[config.mk]
export PLATFORM = ihp-sg13g2
export DESIGN_NAME = wb_stage_flat
export DESIGN_NICKNAME = d
export VERILOG_FILES = /design/src/rtl/wb_stage_pkg.sv /design/src/rtl/wb_stage_if.sv /design/src/rtl/wb_stage_load_align.sv /design/src/rtl/wb_stage.sv /design/src/flat_wrapper.sv
export SDC_FILE = /design/constraint.sdc
export NUM_CORES = 1
export LEC_CHECK = 0
export ABC_AREA = 1
export BUFFER_PORTS_ARGS = -buffer_cell sg13g2_buf_2
export CAP_MARGIN = 20
export CORE_AREA = 30 30 188 191
export CTS_BUF_LIST = sg13g2_buf_4 sg13g2_buf_8 sg13g2_buf_16
export CTS_CLUSTER_DIAMETER = 200
export CTS_CLUSTER_SIZE = 8
export DETAILED_ROUTE_END_ITERATION = 12
export DIE_AREA = 0 0 218 221
export GPL_ROUTABILITY_DRIVEN = 1
export PLACE_DENSITY_LB_ADDON = 0.12
export RECOVER_POWER = 25
export SYNTH_ARGS = -nofsm -noshare
export SYNTH_HDL_FRONTEND = slang
export SYNTH_SLANG_ARGS = --single-unit
[constraint.sdc]
create_clock -name clk -period 2.4 [get_ports clk]
set_input_delay 0.12 -clock clk [delete_from_list [all_inputs] [get_ports clk]]
set_output_delay 0.12 -clock clk [all_outputs]
set_load 0.01 [all_outputs]
[src/rtl/wb_stage_pkg.sv]
// rtl/wb_stage_pkg.sv - mips_wb_pkg: result-select, load-type and state encodings for wb_stage
package mips_wb_pkg;

    // Result source selected by the MEM stage; code 3 falls back to ALU.
    typedef enum logic [1:0] {
        SEL_ALU  = 2'd0,
        SEL_LOAD = 2'd1,
        SEL_LINK = 2'd2
    } sel_e;

    // Load width/extension; unlisted codes fall back to a full word.
    typedef enum logic [2:0] {
        LD_W  = 3'd0,
        LD_H  = 3'd1,
        LD_HU = 3'd2,
        LD_B  = 3'd3,
        LD_BU = 3'd4
    } ld_type_e;

    // IDLE accepts; WAIT owes a load response; DRAIN swallows a flushed load's response.
    typedef enum logic [1:0] {
        ST_IDLE  = 2'd0,
        ST_WAIT  = 2'd1,
        ST_DRAIN = 2'd2
    } state_e;

endpackage

[src/rtl/wb_stage_if.sv]
// rtl/wb_stage_if.sv - MEM-to-writeback instruction handshake and memory response bundle
interface wb_stage_if #(
    parameter int DW = 32,
    parameter int AW = 5
);
    logic          in_valid;
    logic          in_ready;
    logic          in_wen;
    logic [AW-1:0] in_rd;
    logic [1:0]    in_sel;
    logic [2:0]    in_ld_type;
    logic [1:0]    in_addr_lo;
    logic [DW-1:0] in_alu;
    logic [DW-1:0] in_pc;
    logic          mem_rvalid;
    logic [DW-1:0] mem_rdata;

    modport master (
        output in_valid, in_wen, in_rd, in_sel, in_ld_type, in_addr_lo,
               in_alu, in_pc, mem_rvalid, mem_rdata,
        input  in_ready
    );

    modport slave (
        input  in_valid, in_wen, in_rd, in_sel, in_ld_type, in_addr_lo,
               in_alu, in_pc, mem_rvalid, mem_rdata,
        output in_ready
    );
endinterface

[src/rtl/wb_stage_load_align.sv]
// rtl/wb_stage_load_align.sv - load_align: little-endian byte/halfword select with sign/zero extension
module load_align
    import mips_wb_pkg::*;
#(
    parameter int DW = 32
) (
    input  logic [DW-1:0] rdata,
    input  logic [2:0]    ld_type,
    input  logic [1:0]    addr_lo,
    output logic [DW-1:0] data
);
    logic [7:0]  byte_sel;
    logic [15:0] half_sel;

    // addr_lo[0] is deliberately ignored for halfwords: misaligned halves are not trapped here.
    assign byte_sel = rdata[{addr_lo, 3'b000} +: 8];
    assign half_sel = rdata[{addr_lo[1], 4'b0000} +: 16];

    // Extend the selected lane according to the load type.
    always_comb begin
        data = rdata;
        case (ld_type)
            LD_H:    data = {{(DW-16){half_sel[15]}}, half_sel};
            LD_HU:   data = {{(DW-16){1'b0}}, half_sel};
            LD_B:    data = {{(DW-8){byte_sel[7]}}, byte_sel};
            LD_BU:   data = {{(DW-8){1'b0}}, byte_sel};
            default: data = rdata;
        endcase
    end
endmodule

[src/rtl/wb_stage.sv]
// rtl/wb_stage.sv - MIPS writeback stage; optional register-file bypass under WB_BYPASS_EN
module wb_stage
    import mips_wb_pkg::*;
#(
    parameter int DW = 32,
    parameter int AW = 5
) (
    input  logic          clk,
    input  logic          rst_n,
    wb_stage_if.slave     up,
    input  logic          flush,
    output logic [AW-1:0] wb_num,
    output logic [DW-1:0] wb_data,
    output logic          wb_we,
    output logic          busy
`ifdef WB_BYPASS_EN
    ,
    input  logic [AW-1:0] rs_num,
    input  logic [AW-1:0] rt_num,
    input  logic [DW-1:0] rs_rdata,
    input  logic [DW-1:0] rt_rdata,
    output logic [DW-1:0] rs_fwd,
    output logic [DW-1:0] rt_fwd
`endif
);
    state_e        state_q, state_d;
    logic [AW-1:0] p_rd;
    logic          p_wen;
    logic [2:0]    p_ld_type;
    logic [1:0]    p_addr_lo;

    logic          accept;
    logic          capture;
    logic          commit;
    logic [AW-1:0] c_rd;
    logic          c_wen;
    logic [DW-1:0] c_data;
    logic [2:0]    al_type;
    logic [1:0]    al_lo;
    logic [DW-1:0] al_data;

    assign up.in_ready = (state_q == ST_IDLE);
    assign busy        = (state_q != ST_IDLE);
    assign accept      = up.in_valid & up.in_ready & ~flush;

    // In IDLE a same-cycle response aligns with the offered load; otherwise use the captured one.
    assign al_type = (state_q == ST_IDLE) ? up.in_ld_type : p_ld_type;
    assign al_lo   = (state_q == ST_IDLE) ? up.in_addr_lo : p_addr_lo;

    load_align #(.DW(DW)) u_align (
        .rdata   (up.mem_rdata),
        .ld_type (al_type),
        .addr_lo (al_lo),
        .data    (al_data)
    );

    // Next state, commit decision and the result to be written.
    always_comb begin
        state_d = state_q;
        capture = 1'b0;
        commit  = 1'b0;
        c_rd    = up.in_rd;
        c_wen   = up.in_wen;
        c_data  = up.in_alu;
        case (state_q)
            ST_IDLE: begin
                if (accept) begin
                    case (up.in_sel)
                        SEL_LOAD: begin
                            if (up.mem_rvalid) begin
                                commit = 1'b1;
                                c_data = al_data;
                            end else begin
                                capture = 1'b1;
                                state_d = ST_WAIT;
                            end
                        end
                        SEL_LINK: begin
                            commit = 1'b1;
                            c_data = up.in_pc + DW'(8);
                        end
                        default: commit = 1'b1;
                    endcase
                end
            end
            ST_WAIT: begin
                c_rd   = p_rd;
                c_wen  = p_wen;
                c_data = al_data;
                if (flush) begin
                    state_d = up.mem_rvalid ? ST_IDLE : ST_DRAIN;
                end else if (up.mem_rvalid) begin
                    commit  = 1'b1;
                    state_d = ST_IDLE;
                end
            end
            ST_DRAIN: begin
                if (up.mem_rvalid) state_d = ST_IDLE;
            end
            default: state_d = ST_IDLE;
        endcase
    end

    // State register plus the fields of a load left waiting for its response.
    always_ff @(posedge clk or negedge rst_n) begin
        if (!rst_n) begin
            state_q   <= ST_IDLE;
            p_rd      <= '0;
            p_wen     <= 1'b0;
            p_ld_type <= '0;
            p_addr_lo <= '0;
        end else begin
            state_q <= state_d;
            if (capture) begin
                p_rd      <= up.in_rd;
                p_wen     <= up.in_wen;
                p_ld_type <= up.in_ld_type;
                p_addr_lo <= up.in_addr_lo;
            end
        end
    end

    // Registered register-file write port; r0 still updates num/data but never asserts we.
    always_ff @(posedge clk or negedge rst_n) begin
        if (!rst_n) begin
            wb_we   <= 1'b0;
            wb_num  <= '0;
            wb_data <= '0;
        end else begin
            wb_we <= commit & c_wen & (c_rd != '0);
            if (commit) begin
                wb_num  <= c_rd;
                wb_data <= c_data;
            end
        end
    end

`ifdef WB_BYPASS_EN
    assign rs_fwd = (wb_we && (wb_num == rs_num)) ? wb_data : rs_rdata;
    assign rt_fwd = (wb_we && (wb_num == rt_num)) ? wb_data : rt_rdata;
`endif
endmodule

[src/flat_wrapper.sv]
// flat-port wrapper written by rule: the top's interface ports become plain ports
module wb_stage_flat import mips_wb_pkg::*;
#(
    parameter int DW = 32,
    parameter int AW = 5
)
  (clk, rst_n, flush, wb_num, wb_data, wb_we, busy, up_in_valid, up_in_wen, up_in_rd, up_in_sel, up_in_ld_type, up_in_addr_lo, up_in_alu, up_in_pc, up_mem_rvalid, up_mem_rdata, up_in_ready);
  wb_stage_if #(.DW(DW), .AW(AW)) up_i ();
  input  logic clk;
  input  logic rst_n;
  input  logic flush;
  output logic [AW-1:0] wb_num;
  output logic [DW-1:0] wb_data;
  output logic wb_we;
  output logic busy;
  input wire logic [$bits(up_i.in_valid)-1:0] up_in_valid;
  input wire logic [$bits(up_i.in_wen)-1:0] up_in_wen;
  input wire logic [$bits(up_i.in_rd)-1:0] up_in_rd;
  input wire logic [$bits(up_i.in_sel)-1:0] up_in_sel;
  input wire logic [$bits(up_i.in_ld_type)-1:0] up_in_ld_type;
  input wire logic [$bits(up_i.in_addr_lo)-1:0] up_in_addr_lo;
  input wire logic [$bits(up_i.in_alu)-1:0] up_in_alu;
  input wire logic [$bits(up_i.in_pc)-1:0] up_in_pc;
  input wire logic [$bits(up_i.mem_rvalid)-1:0] up_mem_rvalid;
  input wire logic [$bits(up_i.mem_rdata)-1:0] up_mem_rdata;
  output wire logic [$bits(up_i.in_ready)-1:0] up_in_ready;
  assign up_i.in_valid = up_in_valid;
  assign up_i.in_wen = up_in_wen;
  assign up_i.in_rd = up_in_rd;
  assign up_i.in_sel = up_in_sel;
  assign up_i.in_ld_type = up_in_ld_type;
  assign up_i.in_addr_lo = up_in_addr_lo;
  assign up_i.in_alu = up_in_alu;
  assign up_i.in_pc = up_in_pc;
  assign up_i.mem_rvalid = up_mem_rvalid;
  assign up_i.mem_rdata = up_mem_rdata;
  assign up_in_ready = up_i.in_ready;
  wb_stage #(.DW(DW), .AW(AW)) u_core (.clk(clk), .rst_n(rst_n), .up(up_i), .flush(flush), .wb_num(wb_num), .wb_data(wb_data), .wb_we(wb_we), .busy(busy));
endmodule
# Word level (Yosys, flattened, before mapping)
# Cells that the tools add are included.
dict set report totals {
  register_bits 51
  inputBits 114
  out_inout_bits 40
  elab_cells 56
}
dict set report op_classes {
  n_addsub 1
  eq_ne 11
  shift 2
  muxes 25
  bitwise 5
  n_reduce_logical 4
}
# op n
set op_table {}
lappend op_table {{$pmux W32 S2} 2}
lappend op_table {{$pmux W32 S4} 1}
lappend op_table {{$mux W32} 2}
lappend op_table {{$add A32 B4 Y32 const B} 1}
lappend op_table {{$shiftx A32 B6 Y16} 1}
lappend op_table {{$shiftx A32 B6 Y8} 1}
lappend op_table {{$mux W2} 7}
lappend op_table {{$mux W1} 9}
lappend op_table {{$eq A3 B2 Y1 const B} 2}
lappend op_table {{$ne A2 B2 Y1 const B} 3}
lappend op_table {{$pmux W2 S3} 1}
lappend op_table {{$mux W5} 1}
lappend op_table {{$reduce_bool A5 Y1} 1}
lappend op_table {{$and A1 B1 Y1} 4}
lappend op_table {{$eq A2 B1 Y1 const B} 2}
lappend op_table {{$eq A2 B2 Y1 const B} 2}
lappend op_table {{$eq A3 B1 Y1 const B} 1}
lappend op_table {{$eq A3 B3 Y1 const B} 1}
lappend op_table {{$mux W3} 1}
lappend op_table {{$reduce_and A3 Y1} 1}
lappend op_table {{$logic_not A2 Y1} 1}
lappend op_table {{$pmux W1 S2} 1}
lappend op_table {{$reduce_bool A2 Y1} 1}
lappend op_table {{$not A1 Y1} 1}

# Longest topological paths before layout
# Gate-level depths: netlist of run 1.
dict set report depth {
  ltp_word 8
  mapped_depth 19
  depth_no_buf 18
}

# Hierarchy
# From an unflattened synthesis of run 1, not the netlist that was laid out.
dict set report unflattened {
  hier_cells 567
  area_unflattened_um2 7235.9
}
# mod instances cells_each area_each_um2 seq_area_each_um2
set by_module_without_submodules {}
lappend by_module_without_submodules {wb_stage 1 431 5889.7 2498.4}
lappend by_module_without_submodules {load_align 1 136 1346.3 0.0}

# Worst setup path after synthesis of run 1
# No wires, ideal clock.
dict set report synth_path {
  path_type {input to register}
  from {input up_in_pc[5]}
  to {register u_core.wb_data[31]}
  setup_ns 0.121
  arrival_ns 1.850
  required_time_ns 2.279
  path_slack_ns 0.429
  cell_stages 16
  n_path_buf 0
  path_cell_list {inv_1 > nor3_2 > nand4_1 > nor3_2 > nand4_1 > nor3_2 > nand4_1 > nor3_2 > nand3_1 > nor3_2 > nand2_2 > nand2_2 > nand3_1 > nand2_1 > nand2_2 > a21oi_2}
}
dict set report synth_via {
  elab_chain_len 4
}
# item line_no
set synth_lines {}
lappend synth_lines {{start, declared} flat_wrapper.sv:23} ;# input wire logic [$bits(up_i.in_pc)-1:0] up_in_pc;
lappend synth_lines {{$add A32 B4 Y32} wb_stage.sv:80} ;# c_data = up.in_pc + DW'(8);
lappend synth_lines {{$pmux W32 S2} wb_stage.sv:68} ;# case (up.in_sel)
lappend synth_lines {{$mux W32} wb_stage.sv:67} ;# if (accept) begin
lappend synth_lines {{$pmux W32 S2} wb_stage.sv:65} ;# case (state_q)
lappend synth_lines {{end signal, assigned} wb_stage.sv:133} ;# wb_data <= c_data;
lappend synth_lines {{end, declared} wb_stage.sv:13} ;# output logic [DW-1:0] wb_data,
# Every way passes these cells.
# A chain may end at the register's enable or synchronous reset.

# Final worst setup path of run 1
dict set report layout_path {
  from {input up_in_pc[3]}
  to {register u_core.wb_data[31]}
}
# The elaborated chain is that of the path after synthesis.

==> results of run 1 <==
-- synth_stat cells --
library cell,count
inv_1,111
nand2_1,100
a21oi_1,64
a22oi_1,62
nand3_1,52
dfrbpq_1,51
buf_1,37
o21ai_1,37
nor2_1,34
a221oi_1,20
nor2b_1,18
mux2_1,15
nand2b_1,15
a21o_1,12
nor3_1,9
nand2_2,5
nor3_2,5
nand4_1,3
and2_1,2
and4_1,2
buf_2,2
buf_4,2
a21oi_2,1
nand3b_1,1
nor2_2,1
nor4_1,1
-- cells by family after synthesis --
family,Yosys count,share of synthesized area [%]
multiplexers,15,3.484
flip-flops,51,31.98
AO/OA/AOI/OAI,196,26.19
buffers and inverters,152,11.78
AND/OR/NAND/NOR,248,26.57
-- worst max-delay path, delay by kind of cell --
family,cells,cell delay [ps]
AND/OR/NAND/NOR,15,1880
AO/OA/AOI/OAI,1,60
buffers and inverters,1,80
-- area by class of cell --
| class | count | area [um^2] | share of cell area, % |
|---|---|---|---|
| Clock inverter | 5 | 27.22 | 0.2826 |
| Inverter | 111 | 604.2 | 6.274 |
| Multi-Input combinational cell | 459 | 4400 | 45.69 |
| Timing Repair Buffer | 222 | 1889 | 19.61 |
| Sequential cell | 51 | 2498 | 25.94 |
| Clock buffer | 9 | 212.3 | 2.204 |
-- power by group through the flow --
stage	logic, mW	clock network (mW)	registers [mW]
floorplan	0.311	0	1.41
global placement	0.648	0	1.40
detailed placement	0.652	0	1.40
CTS	0.656	0.549	1.39
global route	0.721	0.579	1.40
finish	0.647	0.534	1.39
-- registers in the layout, indices dropped and copies added, names as in the netlist --
name and cells:
u_core.p_addr_lo 2, u_core.p_ld_type 3, u_core.p_rd 5, u_core.p_wen 1, u_core.state_q 2, u_core.wb_data 32
u_core.wb_num 5, u_core.wb_we 1
-- placed cells by master (no fill, tap or decap) --
master | synthesis | layout
a21o_1 | 12 | 12
a21oi_1 | 64 | 64
a21oi_2 | 1 | 1
a221oi_1 | 20 | 20
a22oi_1 | 62 | 62
and2_1 | 2 | 2
and4_1 | 2 | 2
buf_1 | 37 | 69
buf_2 | 2 | 153
buf_8 | 0 | 9
dfrbpq_1 | 51 | 51
inv_1 | 111 | 116
mux2_1 | 15 | 15
nand2_1 | 100 | 100
nand2_2 | 5 | 5
nand2b_1 | 15 | 15
nand3_1 | 52 | 52
nand3b_1 | 1 | 1
nand4_1 | 3 | 3
nor2_1 | 34 | 33
nor2_2 | 1 | 2
nor2b_1 | 18 | 18
nor3_1 | 9 | 9
nor3_2 | 5 | 5
nor4_1 | 1 | 1
o21ai_1 | 37 | 37
-- how the worst max path moves through the flow --
stage | to
floorplan | u_core.wb_data[31]
global placement | u_core.wb_data[31]
detailed placement | u_core.wb_data[30]
CTS | u_core.wb_data[20]
global route | u_core.wb_data[21]
finish | u_core.wb_data[31]
-- stage by stage --
step,area (um^2),worst slack (ps),utilization [%],hold WS (ps)
5_1_grt,9631,32.37,38.53,58.54
3_5_place_dp,9399,121.5,37.60,269.6
3_3_place_gp,9399,191.8,37.60,270.2
6_report,9631,298.6,38.53,76.82
2_1_floorplan,7815,428.6,-,178.7
4_1_cts,9638,224.1,38.56,54.63
-- layer usage --
layer	up-vias	part of all wire [%]	routed length [um]
Metal5	-	0.061	17
Metal4	2	3.6	1017
Metal3	151	46	13040
Metal2	2464	50	14000
Metal1	2682	-	-
==> out/metrics.yaml, run 1 <==
status: "complete, no violations"
nWellTaps: 0
globalplace.congestion: 0.5741
numCtsBuffers: 9
drtAntennaViolNets: 0
metal3_usage_pct: 12.60
drc: 0
clkSlewWorstSetupHoldPaths_ps: 30
post-cts-setup-buffer-count: 0
postSynthCellCount: 662
clkLatencyLatePin_ps: 190
drive_gt1_share_pct: 20.42
power_frac_seq_pct: 54.0
top_usage_layer: "Metal2"
critPathMaxFanout: 4
switchingPower_mw: 0.6800
fin_nets: 968
holdPathEnd: "u_core.state_q[1]"
cp_cell_sequence: "buf_2, nand2_2, nor3_2, nand4_1, nor3_2, nand4_1, nor3_2, nand4_1, nor3_2, nand3_1, nor3_2, nand2_2, nand2_2, nand3_1, nand2_1, nand2_2, a21oi_2"
syn_nets: 776
root_buffer: "buf_8"
final_hold_viol_count: 0
cp_slowest_cell: "nand4_1"
r2r.worst_path.cells: 16
syn-cell-area_um2: 7815
syn_avg_cell_area_um2: 11.80
grt_max_degree: 9
swShare_pct: 26.47
drv_fanout: 0
fin_setup_tns_ps: 0
wl_per_cell_um: 32.76
whs_path_depth: 2
cts_resized: 0
power_mw: 2.569
worst-slew-pin-transition_ps: 365.8
arrival_ps: 2160
drtPass1Iterations: 4
dieArea_um2: 48180
yosysTopAreaCell: "dfrbpq_1"
ys_types: 26
dp_hpwl_mm: 23.90
diodes: 0
drt_iter0_markers: 329
die_w_um: 218
cts_tree: "built"
die_h_um: 221
fmax_mhz: 475.9
fin_crit_sh_pct: 87.56
p_leak_nw: 983.3
drt-total-wl_mm: 28.08
first_global_vias: 5451
p_int_mw: 1.888
clock_skew_ps: 6.791
hold_buffers: 0
initial_utilization_pct: 31.26
clock_path_buffers: 2
placedCellCount: 843
grt_pass1_wl_mm: 40.22
relSlewSlack_pct: 85.41
fill_cells: 1725
rsz0062_at_grt: "false"
use_metal2_pct: 18.27
grt_usage_pct: 7.604
r2r-start: "u_core.state_q[1]"
max_stage_delay_ps: 240
ys_seq_area_share_pct: 31.98
critPathRequiredTime_ps: 2460
syn_to_final_growth_pct: 23.24
drv_cap: 0
startpoint: "up_in_pc[3]"
grt.overflow.total: 0
htree_levels: 3
yosysTopAreaCellShare_pct: 31.98
r2r-end: "u_core.wb_data[20]"
worst_setup_path_end_kind: "flip-flop"
period_needed_ps: 2101
io_pins: 154
yosys_warnings: 1
hp-start: "up_mem_rvalid"
synth_area_leaders: "dfrbpq_1 32%, nand2_1 9.3%, a22oi_1 8.6%"
portBuffers: 153
fin_cells: 857
power.share.clock_pct: 20.8
viasPerCell: 6.183
grt.metal4_usage_pct: 0.1917
r2r_setup_slack_ps: 300
setup_viol: 0
cts.sinks: 51
path_common_cell: "nor3_2"
synth-seq-cells: 51
critical_path_class: "in -> reg"
ir_worst_vdd_uv: 9296
core_um2: 25000
slew_viol_final: 0
min_path_type: "in -> reg"
num_rows: 42
worst_setup_path_start_kind: "input port"
combPwrFrac_pct: 25.2
vias: 5299
grt_antenna_before_repair: 0
p_per_area_nw_per_um2: 266.7
(Power assumes the default switching activity.)
==> run 2: changes to the inputs <==
- CORE_AREA: 30 30 188 191 -> 30 30 180 198
- DIE_AREA: 0 0 218 221 -> 0 0 210 228
- clock period: 2.4 -> 2.6 ns (I/O delays scaled with it)
==> out/metrics.yaml, run 2 (synthesis gave the netlist of run 1 again) <==
grt_pass1_wl_mm: 40.56
first_global_vias: 5385
globalplace.congestion: 0.5605
setup_ws_ps: 291.0
cts.sinks: 51
viasPerCell: 6.299
status: "complete, no violations"
die_h_um: 228
die_w_um: 210
ir_worst_vdd_uv: 4057
wl_per_cell_um: 32.79
dieArea_um2: 47880
drv_cap: 0
critical_path_class: "reg -> reg"
root_buffer: "buf_8"
fin_setup_tns_ps: 0
critPathRequiredTime_ps: 2660
diodes: 0
drv_fanout: 0
whs_path_depth: 2
core_um2: 24910
setup_viol: 0
drt-total-wl_mm: 28.07
min_path_type: "in -> reg"
portBuffers: 153
worst_setup_path_start_kind: "flip-flop"
placed_area_um2: 9380
final_cell_area_um2: 9580
worst-slew-pin-transition_ps: 419.5
initial_utilization_pct: 31.37
rsz0062_at_grt: "false"
multi_input_comb_area_um2: 4396
post-route-util_pct: 38.46
fin_crit_sh_pct: 88.81
numCtsBuffers: 9
post-place-ws_ps: 182.7
drc: 0
p_per_area_nw_per_um2: 244.6
drtPass1Iterations: 5
final_common_cell: "buf_2"
drtAntennaViolNets: 0
grt_usage_pct: 7.691
arrival_ps: 2370
p_leak_nw: 975.2
slew_viol_final: 0
fin_nets: 967
relSlewSlack_pct: 83.27
cts_tree: "built"
vias: 5392
num_rows: 44
drt_iter0_markers: 401
reg_top3: "u_core.wb_data x32, u_core.p_rd x5, u_core.wb_num x5"
regArea_um2: 2498
final_hold_viol_count: 0
final_cell_mix: "131 x buf_2, 116 x inv_1, 100 x nand2_1"
syn_to_final_growth_pct: 22.59
critPathMaxFanout: 8
clkSlewWorstSetupHoldPaths_ps: 30
nWellTaps: 0
regMostFlops: "u_core.wb_data"
worst_setup_path_end_kind: "flip-flop"
fmax_mhz: 433.1
drive_gt1_share_pct: 17.76
io_pins: 154
hold_buffers: 0
grt_max_degree: 9
fill_cells: 1750
largest_register_ffs: 32
grt.overflow.total: 0
htree_levels: 3
dp_hpwl_mm: 23.95
r2r.worst_path.cells: 18
grt_antenna_before_repair: 0
period_needed_ps: 2309
clkLatencyLatePin_ps: 190
clock_skew_ps: 4.606
post-cts-setup-buffer-count: 0
cts_resized: 0
clock_path_buffers: 2
run 2: cell types whose count changed in the layout (fill, tap and decap cells not counted):
cell	change
buf_2	-22
nor2_1	+1
buf_1	+21
nor2_2	-1
run 2: worst max-delay path, stage by stage (launching register included):
cell	delay, ps
dfrbpq_1	190
nor2_1	160
buf_1	200
nand2_1	80
o21ai_1	110
nand2_1	90
o21ai_1	90
mux2_1	150
nand2_1	110
inv_1	170
a21oi_1	70
inv_1	140
buf_1	160
a21oi_1	60
inv_1	80
a22oi_1	70
a21oi_1	90
o21ai_1	80
a22oi_1	80
run 2: cell type report:
| class | instances | area share (%) |
|---|---|---|
| Multi-Input combinational cell | 459 | 45.89 |
| Sequential cell | 51 | 26.08 |
| Timing Repair Buffer | 221 | 19.22 |
| Inverter | 111 | 6.307 |
| Clock buffer | 9 | 2.216 |
| Clock inverter | 5 | 0.2841 |
run 2: per-layer routing:
layer	global-route usage, %	vias to the layer above	wire length, um
Metal2	18.63	2513	13950
Metal1	-	2681	-
Metal3	12.72	196	12950
Metal5	0	-	5
Metal4	0.08282	2	1165
run 2: per-stage QoR:
stage          std cells  hold WS (ps)  total power [mW]
2_1_floorplan        662         188.7             1.589
3_3_place_gp         842         276.5             1.885
3_5_place_dp         842         277.3             1.890
4_1_cts              856         66.46             2.379
5_1_grt              856         72.02             2.473
6_report             856         85.03             2.344
run 2: final timing paths:
check / from / end / slack [ps]
setup / recovery: u_core.state_q[1] / u_core.wb_data[21] / 290
hold / removal: up_mem_rvalid / u_core.state_q[1] / 90
setup reg to reg: u_core.state_q[1] / u_core.wb_data[21] / 290
hold reg to reg: u_core.p_addr_lo[0] / u_core.p_addr_lo[0] / 290
max in group asynchronous: rst_n / u_core.wb_data[12] / 1680
min in group asynchronous: rst_n / u_core.wb_num[4] / 290
run 2: power breakdown:
group	total (mW)	switching, mW	internal [mW]
Combinational	0.584	0.345	0.238
Sequential	1.28	0.0471	1.23
Clock	0.482	0.220	0.261
Total	2.34	0.612	1.73
==> run 3: changes to the inputs <==
- CORE_AREA: 30 30 180 198 -> 30 30 175 192
- DIE_AREA: 0 0 210 228 -> 0 0 205 222
- SYNTH_HIERARCHICAL: unset -> 1
==> out/metrics.yaml, run 3 <==
status: "complete, no violations"
synth_area_leaders: "dfrbpq_1 35%, nand2_1 9.9%, nand3_1 6.9%"
p_int_mw: 1.722
reg_top3: "u_core/wb_data x32, u_core/p_rd x5, u_core/wb_num x5"
power_frac_seq_pct: 55.6
critPathMaxFanout: 5
r2r.worst_path.cells: 17
cts.sinks: 51
fin_nets: 868
hp-start: "up_mem_rvalid"
critical_path_class: "in -> reg"
path_common_cell: "nor3_2"
worst_setup_path_end_kind: "flip-flop"
hold_buffers: 0
synth-seq-cells: 51
ir_worst_vdd_uv: 12000
drive_gt1_share_pct: 24.17
min_path_type: "in -> reg"
swShare_pct: 24.87
ys_seq_area_share_pct: 34.53
syn_to_final_growth_pct: 22.74
grt_max_degree: 9
largest_register_ffs: 32
p_per_area_nw_per_um2: 258.1
combPwrFrac_pct: 23.6
final_cell_mix: "142 x buf_2, 99 x nand2_1, 85 x inv_1"
power.share.clock_pct: 20.8
yosys_warnings: 5
root_buffer: "buf_8"
worst_setup_path_start_kind: "input port"
cp_slowest_cell: "nand4_1"
ys_types: 31
fin_crit_sh_pct: 81.00
rsz0062_at_grt: "false"
max_stage_delay_ps: 240
setup_viol: 0
p_leak_nw: 905.5
syn-cell-area_um2: 7238
drv_fanout: 0
cp_top_family: "simple AND/OR/NAND/NOR gates"
die_w_um: 205
path_depth: 17
drv_cap: 0
cp_cell_sequence: "buf_2, nand2_2, nor3_2, nand4_1, nor3_2, nand4_1, nor3_2, nand4_1, nor3_2, nand3_1, nor3_2, nand2_2, nand2_2, nand3_1, nand2_1, nand2_2, a21oi_2"
post-cts-setup-buffer-count: 0
drt_iter0_markers: 242
grt_pass1_wl_mm: 34.59
dp_hpwl_mm: 20.60
worst-slew-pin-transition_ps: 349.5
clock_path_buffers: 2
relSlewSlack_pct: 86.06
cts_tree: "built"
core_um2: 22940
fmax_mhz: 474.9
clock_skew_ps: 5.811
wl_per_cell_um: 31.88
critPathRequiredTime_ps: 2660
post-route-util_pct: 38.73
r2r-start: "u_core/state_q[0]"
num_rows: 42
yosysTopAreaCellShare_pct: 34.53
vias: 4541
critPathBufInv: 1
drtPass1Iterations: 4
setup_ws_ps: 494.1
synth.most_common_cell: "nand2_1"
slew_viol_final: 0
cts_resized: 0
viasPerCell: 5.999
nWellTaps: 0
synth_ff_type: "dfrbpq_1"
numCtsBuffers: 9
grt.overflow.total: 0
final_common_cell: "buf_2"
startpoint: "up_in_pc[3]"
initial_utilization_pct: 31.55
clkSlewWorstSetupHoldPaths_ps: 30
drc: 0
htree_levels: 3
regMostFlops: "u_core/wb_data"
dieArea_um2: 45510
synth_common_cells: "99 x nand2_1, 80 x inv_1, 55 x nand3_1"
arrival_ps: 2170
clkLatencyLatePin_ps: 180
period_needed_ps: 2106
fin_setup_tns_ps: 0
grt_usage_pct: 6.980
whs_path_depth: 2
io_pins: 154
power_mw: 2.293
post-place-ws_ps: 350.9
grt_antenna_before_repair: 0
drt-total-wl_mm: 24.13
globalplace.congestion: 0.5578
portBuffers: 153
diodes: 0
die_h_um: 222
yosysTopAreaCell: "dfrbpq_1"
syn_nets: 681
postSynthCellCount: 567
syn_avg_cell_area_um2: 12.76
first_global_vias: 4741
final_hold_viol_count: 0
switchingPower_mw: 0.5702
drtAntennaViolNets: 0
[run 3: changes by cell type after synthesis, moves of 4 or more]
| cell | previous run | this run |
|---|---|---|
| nor3_1 | 9 | 4 |
| a21oi_1 | 64 | 17 |
| a221oi_1 | 20 | 28 |
| inv_1 | 111 | 80 |
| o21ai_1 | 37 | 27 |
| nand2_2 | 5 | 19 |
| a22oi_1 | 62 | 45 |
| nand2b_1 | 15 | 9 |
| buf_8 | 0 | 4 |
| buf_1 | 37 | 21 |
[run 3: area by class of cell]
class                           count  area [um^2]
Fill cell                        1568        14050
Multi-Input combinational cell    402         3925
Sequential cell                    51         2498
Timing Repair Buffer              207         1760
Inverter                           83        460.9
Clock buffer                        9        212.3
Clock inverter                      5        27.22
[run 3: kinds of logic after synthesis]
group,share of synthesized area [%]
muxes,3.536
xor gates and xnor gates,0.6018
and+or+nand+nor,30.24
buffers and inverters,11.26
DFF,34.53
AOI/OAI and AO/OA,19.84
[run 3: stage by stage]
| step | std cells | hold WS [ps] | area [um^2] |
|---|---|---|---|
| floorplan | 567 | 211.4 | 7238 |
| global placement | 743 | 275.8 | 8664 |
| detailed placement | 743 | 282.9 | 8664 |
| CTS | 757 | 96.88 | 8903 |
| global route | 757 | 99.26 | 8883 |
| finish | 757 | 115.6 | 8883 |
[run 3: path summary, 6_finish.rpt]
check / to / slack (ps)
max in group asynchronous: u_core/wb_data[19] / 1540
worst min-delay path: u_core/state_q[0] / 120
worst min register to register: u_core/p_rd[4] / 290
min in group asynchronous: u_core/p_rd[4] / 260
worst max register to register: u_core/wb_data[6] / 530
worst max-delay path: u_core/wb_data[31] / 490
[run 3: metal layers]
layer	track usage, %	wire length [um]
Metal2	16.77	12050
Metal3	11.53	11210
Metal4	0.2255	869
Metal5	0	0
[run 3: worst reg2reg max path: cells and delay by family (launching register included)]
kind	cells	stage delay, ps
buffers and inverters	3	550
AND/OR/NAND/NOR	11	940
flip-flops	1	190
AO/OA/AOI/OAI	3	260
[run 3: power by group through the flow]
stage                     registers, mW  clock network, mW  logic, mW
after global routing               1.29              0.523      0.607
after global placement             1.28                  0      0.554
final                              1.27              0.477      0.541
after floorplan                    1.30                  0      0.281
after detailed placement           1.28                  0      0.556
after CTS                          1.28              0.492      0.557
